<file path="src/rtl/useq_ctrl.sv">
// Next-address control for a cascaded 4-bit-slice microprogram sequencer:
// pipelines the microword, decodes the eight branch ops and tracks stack depth.
module useq_ctrl #(
  parameter int AW = 12,
  parameter int CW = 8
) (
  input  logic          clock,
  input  logic          reset_n,
  input  logic          hold,
  input  logic          cond,
  input  logic [2:0]    mw_op,
  input  logic          mw_pol,
  input  logic [AW-1:0] mw_ba,
  output logic          s1,
  output logic          s0,
  output logic          zero_n,
  output logic          cin,
  output logic          re_n,
  output logic          fe_n,
  output logic          pup,
  output logic [AW-1:0] din,
  output logic [2:0]    depth,
  output logic          ovf,
  output logic          unf
);

  typedef enum logic [2:0] {
    OP_CONT = 3'd0,
    OP_JUMP = 3'd1,
    OP_CJP  = 3'd2,
    OP_CJS  = 3'd3,
    OP_CRTN = 3'd4,
    OP_LDCT = 3'd5,
    OP_RPCT = 3'd6,
    OP_LDAR = 3'd7
  } op_e;

  localparam logic [2:0] DEPTH_MAX = 3'd4;

  op_e           ir_op_q,  ir_op_d;
  logic          ir_pol_q, ir_pol_d;
  logic [AW-1:0] ir_ba_q,  ir_ba_d;
  logic [CW-1:0] cnt_q,    cnt_d;
  logic [2:0]    depth_q,  depth_d;
  logic          ovf_q,    ovf_d;
  logic          unf_q,    unf_d;
  logic          start_q,  start_d;

  logic [1:0]    sel;
  logic          ceff;
  logic          cnt_nz;

  assign ceff   = cond ^ ir_pol_q;
  assign cnt_nz = (cnt_q != '0);

  always_comb begin
    sel    = 2'b00;
    zero_n = 1'b1;
    cin    = 1'b1;
    re_n   = 1'b1;
    fe_n   = 1'b1;
    pup    = 1'b0;
    din    = ir_ba_q;
    if (!reset_n) begin
      zero_n = 1'b0;
      cin    = 1'b0;
      din    = '0;
    end else if (start_q) begin
      zero_n = 1'b0;
    end else if (hold) begin
      cin = 1'b0;
    end else begin
      case (ir_op_q)
        OP_JUMP: sel = 2'b11;
        OP_CJP:  if (ceff) sel = 2'b11;
        OP_CJS:  if (ceff) begin
                   sel  = 2'b11;
                   fe_n = 1'b0;
                   pup  = 1'b1;
                 end
        OP_CRTN: if (ceff) begin
                   sel  = 2'b10;
                   fe_n = 1'b0;
                 end
        OP_RPCT: if (cnt_nz) sel = 2'b11;
        OP_LDAR: re_n = 1'b0;
        default: ;
      endcase
    end
  end

  assign s1    = sel[1];
  assign s0    = sel[0];
  assign depth = depth_q;
  assign ovf   = ovf_q;
  assign unf   = unf_q;

  // Stack requests are always issued to the sequencer; only our depth
  // tracker saturates and records the boundary violation.
  always_comb begin
    ir_op_d  = ir_op_q;
    ir_pol_d = ir_pol_q;
    ir_ba_d  = ir_ba_q;
    cnt_d    = cnt_q;
    depth_d  = depth_q;
    ovf_d    = ovf_q;
    unf_d    = unf_q;
    start_d  = 1'b0;
    if (!start_q && !hold) begin
      ir_op_d  = op_e'(mw_op);
      ir_pol_d = mw_pol;
      ir_ba_d  = mw_ba;
      if (ir_op_q == OP_LDCT) cnt_d = ir_ba_q[CW-1:0];
      if (ir_op_q == OP_RPCT && cnt_nz) cnt_d = cnt_q - 1'b1;
      if (!fe_n && pup) begin
        if (depth_q == DEPTH_MAX) ovf_d = 1'b1;
        else                      depth_d = depth_q + 3'd1;
      end
      if (!fe_n && !pup) begin
        if (depth_q == 3'd0) unf_d = 1'b1;
        else                 depth_d = depth_q - 3'd1;
      end
    end
  end

  always_ff @(posedge clock or negedge reset_n) begin
    if (!reset_n) begin
      ir_op_q  <= OP_CONT;
      ir_pol_q <= 1'b0;
      ir_ba_q  <= '0;
      cnt_q    <= '0;
      depth_q  <= 3'd0;
      ovf_q    <= 1'b0;
      unf_q    <= 1'b0;
      start_q  <= 1'b1;
    end else begin
      ir_op_q  <= ir_op_d;
      ir_pol_q <= ir_pol_d;
      ir_ba_q  <= ir_ba_d;
      cnt_q    <= cnt_d;
      depth_q  <= depth_d;
      ovf_q    <= ovf_d;
      unf_q    <= unf_d;
      start_q  <= start_d;
    end
  end

endmodule

</file>
<file path="config.mk">
export PLATFORM = ihp-sg13g2
export DESIGN_NAME = useq_ctrl
export DESIGN_NICKNAME = d
export VERILOG_FILES = /design/src/rtl/useq_ctrl.sv
export SDC_FILE = /design/constraint.sdc
export NUM_CORES = 1
export LEC_CHECK = 0
export BUFFER_PORTS_ARGS = -buffer_cell sg13g2_buf_2
export CAP_MARGIN = 5
export CORE_ASPECT_RATIO = 0.8
export CORE_UTILIZATION = 40
export CTS_CLUSTER_SIZE = 6
export DETAILED_ROUTE_END_ITERATION = 8
export PLACE_DENSITY_LB_ADDON = 0.12
export SLEW_MARGIN = 15
export SYNTH_ARGS = -nofsm -noshare
export SYNTH_HDL_FRONTEND = slang
export SYNTH_SLANG_ARGS = --single-unit
export TNS_END_PERCENT = 50
</file>
<file path="constraint.sdc">
create_clock -name clock -period 1.25 [get_ports clock]
set_input_delay 0.1875 -clock clock [delete_from_list [all_inputs] [get_ports clock]]
set_output_delay 0.1875 -clock clock [all_outputs]
set_load 0.03 [all_outputs]
</file>
# --- After elaboration in Yosys (flattened, before gate mapping) ---
# Index checks and enable logic that the tools add are counted.
word_totals:
  output_inout_bits: 24
  ff_bits: 30
  inputBits: 20
classes:
  n_addsub: 3
  reduce_logical: 16
  n_eq_ne: 8
  mux: 33
  bitwise_logic: 1
ops:
  columns: ["operator", "n"]
  rows:
  - ["2-to-1 mux 1 bit", 19]
  - ["2-to-1 mux 8 bit", 2]
  - ["equality test 3 bit (second input constant)", 5]
  - ["2-to-1 mux 12 bit", 1]
  - ["2-to-1 mux 2 bit", 6]
  - ["2-to-1 mux 3 bit", 4]
  - ["case mux 2 bit (4 select lines)", 1]
  - ["nonzero test 8 bit", 1]
  - ["subtractor 8 x 1 -> 8 bit (second input constant)", 1]
  - ["equality test 3 x 2 -> 1 bit (second input constant)", 2]
  - ["AND reduction 3 bit", 2]
  - ["logical AND 1 bit", 4]
  - ["zero test 1 bit", 4]
  - ["OR reduction 2 bit", 2]
  - ["adder 3 x 1 -> 3 bit (second input constant)", 1]
  - ["equality test 3 x 1 -> 1 bit (second input constant)", 1]
  - ["zero test 3 bit", 1]
  - ["subtractor 3 x 1 -> 3 bit (second input constant)", 1]
  - ["AND reduction 2 bit", 1]
  - ["nonzero test 2 bit", 1]
  - ["XOR 1 bit", 1]

# --- Longest topological paths before layout ---
# Gate-level depths: netlist (run 1).
depth:
  word_depth: 11
  depth_mapped: 6
  depth_no_buf: 5

# --- Worst setup path after synthesis (run 1) ---
# No wires, ideal clock.
synth_path:
  path_kind: "input to register"
  startpoint: "input hold"
  endpoint: "register depth_q[0] (netlist: depth[0])"
  required_time_ns: 1.132
  cell_stages: 5
  path_slack_ns: -0.173
  t_arrival_ns: 1.304
  cell_sequence: "nand3b_1 -> nor4_2 -> nor2_2 -> nor4_2 -> a21o_1"
synth_between:
  elab_cells_between_ends: 15
  cone_classes: "mux: 9; reduce/logical: 6"
synth_lines:
  columns: ["item", "line", "rtl"]
  rows:
  - ["from (decl)", "9", "input logic hold,"]
  - ["2-to-1 mux 1 bit (*)", "70", "end else if (hold) begin"]
  - ["2-to-1 mux 1 bit (*)", "68", "end else if (start_q) begin"]
  - ["2-to-1 mux 1 bit (*)", "64", "if (!reset_n) begin"]
  - ["named net pup", "20", "output logic pup,"]
  - ["logical AND 1 bit", "115", "if (!fe_n && pup) begin"]
  - ["2-to-1 mux 3 bit", "115", null]
  - ["2-to-1 mux 3 bit", "120", "if (depth_q == 3'd0) unf_d = 1'b1;"]
  - ["2-to-1 mux 3 bit (*)", "119", "if (!fe_n && !pup) begin"]
  - ["to (signal assigned)", "141", "depth_q <= depth_d;"]
  - ["to (decl)", "44", "logic [2:0] depth_q, depth_d;"]
# Mark *: on every way through the listed nets, which the timed path passes. The rest lies on a longest branch.
# A chain may end at the register's enable or synchronous reset.

# --- Worst setup path in the final report (run 1) ---
layout_path:
  startpoint: "register cnt_q[4]"
  endpoint: "output s0"
layout_between:
  elab_chain_cells: 6
layout_rtl:
  columns: ["item", "line", "rtl"]
  rows:
  - ["from (decl)", "43", "logic [CW-1:0] cnt_q, cnt_d;"]
  - ["from (signal assigned)", "140", "cnt_q <= cnt_d;"]
  - ["nonzero test 8 bit", "54", "assign cnt_nz = (cnt_q != '0);"]
  - ["2-to-1 mux 2 bit", "85", "OP_RPCT: if (cnt_nz) sel = 2'b11;"]
  - ["case mux 2 bit (4 select lines)", "73", "case (ir_op_q)"]
  - ["2-to-1 mux 2 bit", "70", null]
  - ["2-to-1 mux 2 bit", "68", null]
  - ["2-to-1 mux 2 bit", "64", null]
  - ["to (decl)", "15", "output logic s0,"]
# No other way between the ends.

==> results.toml, run 1 <==
[outcome]
outcome = "completed"

[sta]
fin_crit_sh_pct = 99.9
finalHoldViolations = 0
fmax_mhz = 801
finalSetupViolations = 0
drv_fanout = 0
clock_skew_ns = 0.00686
rsz0062_at_grt = "yes"
max_slew_margin_pct = 89.9
worst_pin_slew_ns = 0.252
fin_crit_ns = 1.25
maxSlewViolCount = 0
worst_slack_ns = 0.00130

[layout]
fill_cells = 395
final_cell_mix = "buf_2, buf_1, dfrbpq_1"
syn2layout_area_growth_pct = 29.7
insertedDiodeCount = 0
nets = 268
stdcell_count = 248
layout-drive-gt1-share_pct = 29.8
final_common_cell = "buf_2"

[cts]
clkLatencyLatePin_ns = 0.22
cts_tree = "done"
cts-root-buf = "buf_4"
cts.hold.buffers_added = 0
cts_sinks = 30
numCtsBuffers = 9
clkTransAtPathRegs_ns = 0.04
clockBufferDepth = 2
htreeDepth = 3

[worst_hold_path]
hold_class = "input pin to flop"

[placement]
place_ws_ns = 0.0144
place_inst = 224
gp_congestion = 0.547
dp_hpwl_um = 4570
io_buffers = 43

[critical_path]
crit_required_ns = 1.06
start_kind = "flop"
cp-end-kind = "output pin"
crit_fanout = 5
critPathKind = "flop to output pin"
critPathArrivalTime_ns = 1.06

[synth]
synth_area_leaders = "dfrbpq_1, mux2_1, a21o_1"
synth_top_area_share_pct = 50.8
synth-seq-cells = 30
yosysSeqAreaShare_pct = 50.8
synth_top_area_cell = "dfrbpq_1"
syn-num-nets = 184
syn_area_um2 = 2890
synthCells = 164
syn_avg_cell_area_um2 = 17.6
synth_warnings = 1
synth.distinct_cells = 24

[route]
drtIter0Drc = 88
via_count = 1484
wl_metal2_um = 3050
first_pass_iters = 4
wl_um = 6040
drc = 0
ant_nets = 0
wire_per_inst_um = 24.4
metal4_length_um = 127
wl_metal3_um = 2860
viasPerCell = 5.98

[floorplanning]
die_h_um = 111
rows = 19
nWellTaps = 0
die-area_um2 = 14400
start_util_pct = 42.6
ios = 44
die_w_um = 130
coreArea_um2 = 6790

[job]
maxCapViolations = 0

[global_routing]
antenna_found_initial = 0
grt_pass1_wl_um = 9420
grt_max_degree = 9
grt_pass1_vias = 1521
grtUsageTotal_pct = 5.99
grt_overflow = 0

[power_and_ir_drop]
ir_drop_mv = 11.9
leakage_nw = 209
power_density_nw_per_um2 = 763
## worst paths after layout
check	start	to	slack, ns	cells past startpoint
worst max-delay path	cnt_q[4]$_DFFE_PN0P_	s0	0.001	4
worst min-delay path	mw_op[2]	ir_op_q[2]$_DFFE_PN0P_	0.12	3
worst max register to register	cnt_q[2]$_DFFE_PN0P_	cnt_q[6]$_DFFE_PN0P_	0.07	7
worst min register to register	ovf$_DFFE_PN0P_	ovf$_DFFE_PN0P_	0.28	1
max in group asynchronous	reset_n	depth[2]$_DFFE_PN0P_	0.46	4
min in group asynchronous	reset_n	ir_ba_q[7]$_DFFE_PN0P_	0.46	3
## repair_timing
action	CTS	global route
setup buffers	8	7
endpoints found under the setup margin	4	10
pin swaps	6	10
endpoints found under the hold margin	0	0
resized for setup	3	15
## state kept, by name (all words and copies together) (netlist names)
| name | count |
|---|---|
| ir_ba_q | 12 |
| cnt_q | 8 |
| start_q | 1 |
| unf | 1 |
| depth | 3 |
| ir_pol_q | 1 |
| ir_op_q | 3 |
| ovf | 1 |
## kinds of logic after synthesis
group | count (synthesis) | share of synthesized area, %
and+or+nand+nor | 68 | 22.4
muxes | 16 | 10.0
buffers and inverters | 9 | 2.20
DFF | 30 | 50.8
AOI/OAI and AO/OA | 38 | 13.3
other | 1 | 0.251
xor gates and xnor gates | 2 | 1.00
## metal layers
layer | part of all wire, % | global-route usage, % | vias to the layer above
Metal1 | - | - | 766
Metal2 | 51 | 14.8 | 694
Metal3 | 47 | 9.89 | 24
Metal4 | 2.1 | 0 | 0
Metal5 | 0 | 0 | -
## per-stage QoR
step           cell area [um^2]  util (%)  hold WS [ns]  total power [W]  TNS [ns]
2_1_floorplan              2890         -         0.268          0.00210    -0.120
3_3_place_gp               3420      50.4         0.276          0.00230         0
3_5_place_dp               3420      50.4         0.275          0.00232         0
4_1_cts                    3640      53.6         0.113          0.00285   -0.0110
5_1_grt                    3750      55.2         0.108          0.00301    -0.275
6_report                   3750      55.2         0.123          0.00286         0
## cells in the mapped netlist
master and n:
a21oi_1 13, nand2b_1 3, nor2_1 10, mux2_1 16, or3_1 1, nand2_1 18, nand3b_1 3, nor2_2 1
nor3_1 6, buf_2 2, and4_1 1, nand3_1 2, nor4_2 4, dfrbpq_1 30, nor4_1 2, a21o_1 11
tiehi 1, o21ai_1 14, buf_1 4, and2_1 14, nor2b_1 2, or4_1 1, inv_1 3, xnor2_1 2
## final cells by class
type	instances	area [um^2]	area share (%)
sequential	30	1480	39.4
clock inverter	2	10.9	0.290
tie	1	7.26	0.193
clock buffer	9	131	3.48
multi-input combinational	124	1380	36.8
timing repair buffer	79	729	19.4
inverter	3	16.3	0.435
## critical path: stages, from the launching register on
cell and delay (ns):
dfrbpq_1 0.23, nor4_2 0.21, a21o_1 0.21, a21oi_2 0.07, buf_2 0.12
## where the power goes
part | internal (W) | switching [W]
registers | 0.00159 | 0.000137
logic | 0.000293 | 0.000341
clock network | 0.000267 | 0.000236
total | 0.00215 | 0.000713
Note: power is estimated with default switching activity, not from simulation.
==> inputs of run 2 (changes only) <==
--- a/config.mk
+++ b/config.mk
@@ -12,6 +12,7 @@
 export CTS_CLUSTER_SIZE = 6
 export DETAILED_ROUTE_END_ITERATION = 8
 export PLACE_DENSITY_LB_ADDON = 0.12
+export SETUP_SLACK_MARGIN = 0.05
 export SLEW_MARGIN = 15
 export SYNTH_ARGS = -nofsm -noshare
 export SYNTH_HDL_FRONTEND = slang
==> run 2 against run 1 <==
Against the previous run: the flow now finishes with violations (setup timing); critical path type unchanged; cell count up 2.0%; clock skew about the same; total power is 0.70% higher; fmax decreased by 0.31%; combinational power rose by 4.1%; routed wire length is 1.2% higher; non-clock buffer count grew 5; worst hold slack improved by 0.0023 ns; largest cell class unchanged.
==> results.toml, run 2 (synthesized netlist as in run 1, its figures left out) <==
[outcome]
outcome = "finished with violations"
violations = "setup timing"

[layout]
regMostFlops = "ir_ba_q"
fill_cells = 389
fin_area_um2 = 3860
layout-drive-gt1-share_pct = 32.8
final_cell_mix = "buf_2, buf_1, dfrbpq_1"
reg_top3 = "ir_ba_q: 12 flops, cnt_q: 8 flops"
insertedDiodeCount = 0
nets = 273
stdcell_count = 253
largest_reg_flops = 12
final_common_cell = "buf_2"
syn2layout_area_growth_pct = 33.4

[sta]
max_slew_margin_pct = 90.3
tns_ns = -0.00263
fmax_mhz = 798
fin_crit_ns = 1.25
rsz0062_at_grt = "yes"
worst_pin_slew_ns = 0.244
clock_skew_ns = 0.00640
finalSetupViolations = 1
finalHoldViolations = 0
drv_fanout = 0
maxSlewViolCount = 0
holdWs_ns = 0.125
fin_crit_sh_pct = 100
worst_slack_ns = -0.00263

[global_routing]
grt_overflow = 0
grtUsageTotal_pct = 6.05
grt_pass1_vias = 1539
grt_max_degree = 9
antenna_found_initial = 0
grt_pass1_wl_um = 9530

[critical_path]
start_kind = "flop"
cp-endpoint = "s1"
cp-end-kind = "output pin"
critPathKind = "flop to output pin"
rr_endpoint = "cnt_q[3]$_DFFE_PN0P_"
crit_start = "ir_pol_q$_DFFE_PN0P_"
crit-reg2reg-launch = "start_q$_DFF_PN1_"
crit_fanout = 4
crit_required_ns = 1.06
r2r_cells = 9
r2r_slack_ns = 0.04
critPathArrivalTime_ns = 1.07

[route]
ant_nets = 0
viasPerCell = 5.77
first_pass_iters = 4
wl_metal2_um = 3150
drtIter0Drc = 103
top_layer = "Metal4"
wl_um = 6110
drc = 0
via_count = 1461
wl_metal3_um = 2830
wire_per_inst_um = 24.2
metal4_length_um = 128

[power_and_ir_drop]
pwr-share-comb_pct = 22.9
sw_frac_of_total_pct = 25.0
power_w = 0.00288
switchingPower_w = 0.000723
power_density_nw_per_um2 = 748
pwr-share-seq_pct = 59.8
p_int_w = 0.00216
ir_drop_mv = 11.7
clock_power_share_pct = 17.3
leakage_nw = 205

[placement]
io_buffers = 43
dp_hpwl_um = 4570
placed_area_um2 = 3420
place_inst = 224
gp_congestion = 0.547

[job]
maxCapViolations = 0

[floorplanning]
die-area_um2 = 14400
ios = 44
nWellTaps = 0
start_util_pct = 42.6
die_w_um = 130
rows = 19
coreArea_um2 = 6790
die_h_um = 111

[cts]
htreeDepth = 3
cts_sinks = 30
clockBufferDepth = 2
clkLatencyLatePin_ns = 0.22
cts.hold.buffers_added = 0
numCtsBuffers = 9
cts_tree = "done"
cts-root-buf = "buf_4"
clkTransAtPathRegs_ns = 0.04

[worst_hold_path]
hold_class = "input pin to flop"
-- run 2: worst min-delay path by stage --
stage,depth (start not counted),from,end,slack [ns]
after floorplan,2,cnt_q[7]$_DFFE_PN0P_,cnt_q[7]$_DFFE_PN0P_,0.27
after global placement,1,ovf$_DFFE_PN0P_,ovf$_DFFE_PN0P_,0.28
after detailed placement,1,ovf$_DFFE_PN0P_,ovf$_DFFE_PN0P_,0.27
after CTS,3,mw_op[2],ir_op_q[2]$_DFFE_PN0P_,0.11
after global routing,3,mw_op[2],ir_op_q[2]$_DFFE_PN0P_,0.11
final,3,mw_op[2],ir_op_q[2]$_DFFE_PN0P_,0.12
-- run 2: metal layers --
layer | up-vias | track usage (%)
Metal2 | 660 | 14.9
Metal3 | 23 | 10.0
Metal1 | 778 | -
Metal4 | 0 | 0
Metal5 | - | 0
-- run 2: worst max-delay path, stage by stage, from the launching register on --
cell,delay [ns]
dfrbpq_1,0.18
xnor2_1,0.11
buf_2,0.11
o21ai_1,0.12
nor2_1,0.08
nor3_2,0.13
buf_8,0.11
-- run 2: timing repair --
item,in CTS,in global routing
setup buffers,10,10
setup endpoints to repair,9,17
resized for setup,5,26
pin swaps,7,14
-- run 2: power groups by stage --
stage / logic, W / clock network [W] / registers [W]
after CTS: 0.000623 / 0.000518 / 0.00172
after detailed placement: 0.000598 / 0 / 0.00172
after global routing: 0.000718 / 0.000566 / 0.00175
final: 0.000660 / 0.000500 / 0.00173
after global placement: 0.000584 / 0 / 0.00172
after floorplan: 0.000378 / 0 / 0.00173
-- run 2: final cells by class --
cell class                      count  area [um^2]  share of cell area, %
Multi-Input combinational cell    124         1410                   36.5
Inverter                            3         16.3                  0.423
Clock inverter                      2         10.9                  0.282
Tie cell                            1         7.26                  0.188
Sequential cell                    30         1480                   38.3
Clock buffer                        9          131                   3.39
Timing Repair Buffer               84          807                   20.9
-- run 2: metrics by stage --
stage               utilization [%]  setup slack (ns)
global route                   56.8            -0.102
global placement               50.4            0.0597
detailed placement             50.4            0.0144
CTS                            54.2            0.0140
floorplan                         -            -0.120
finish                         56.8          -0.00263
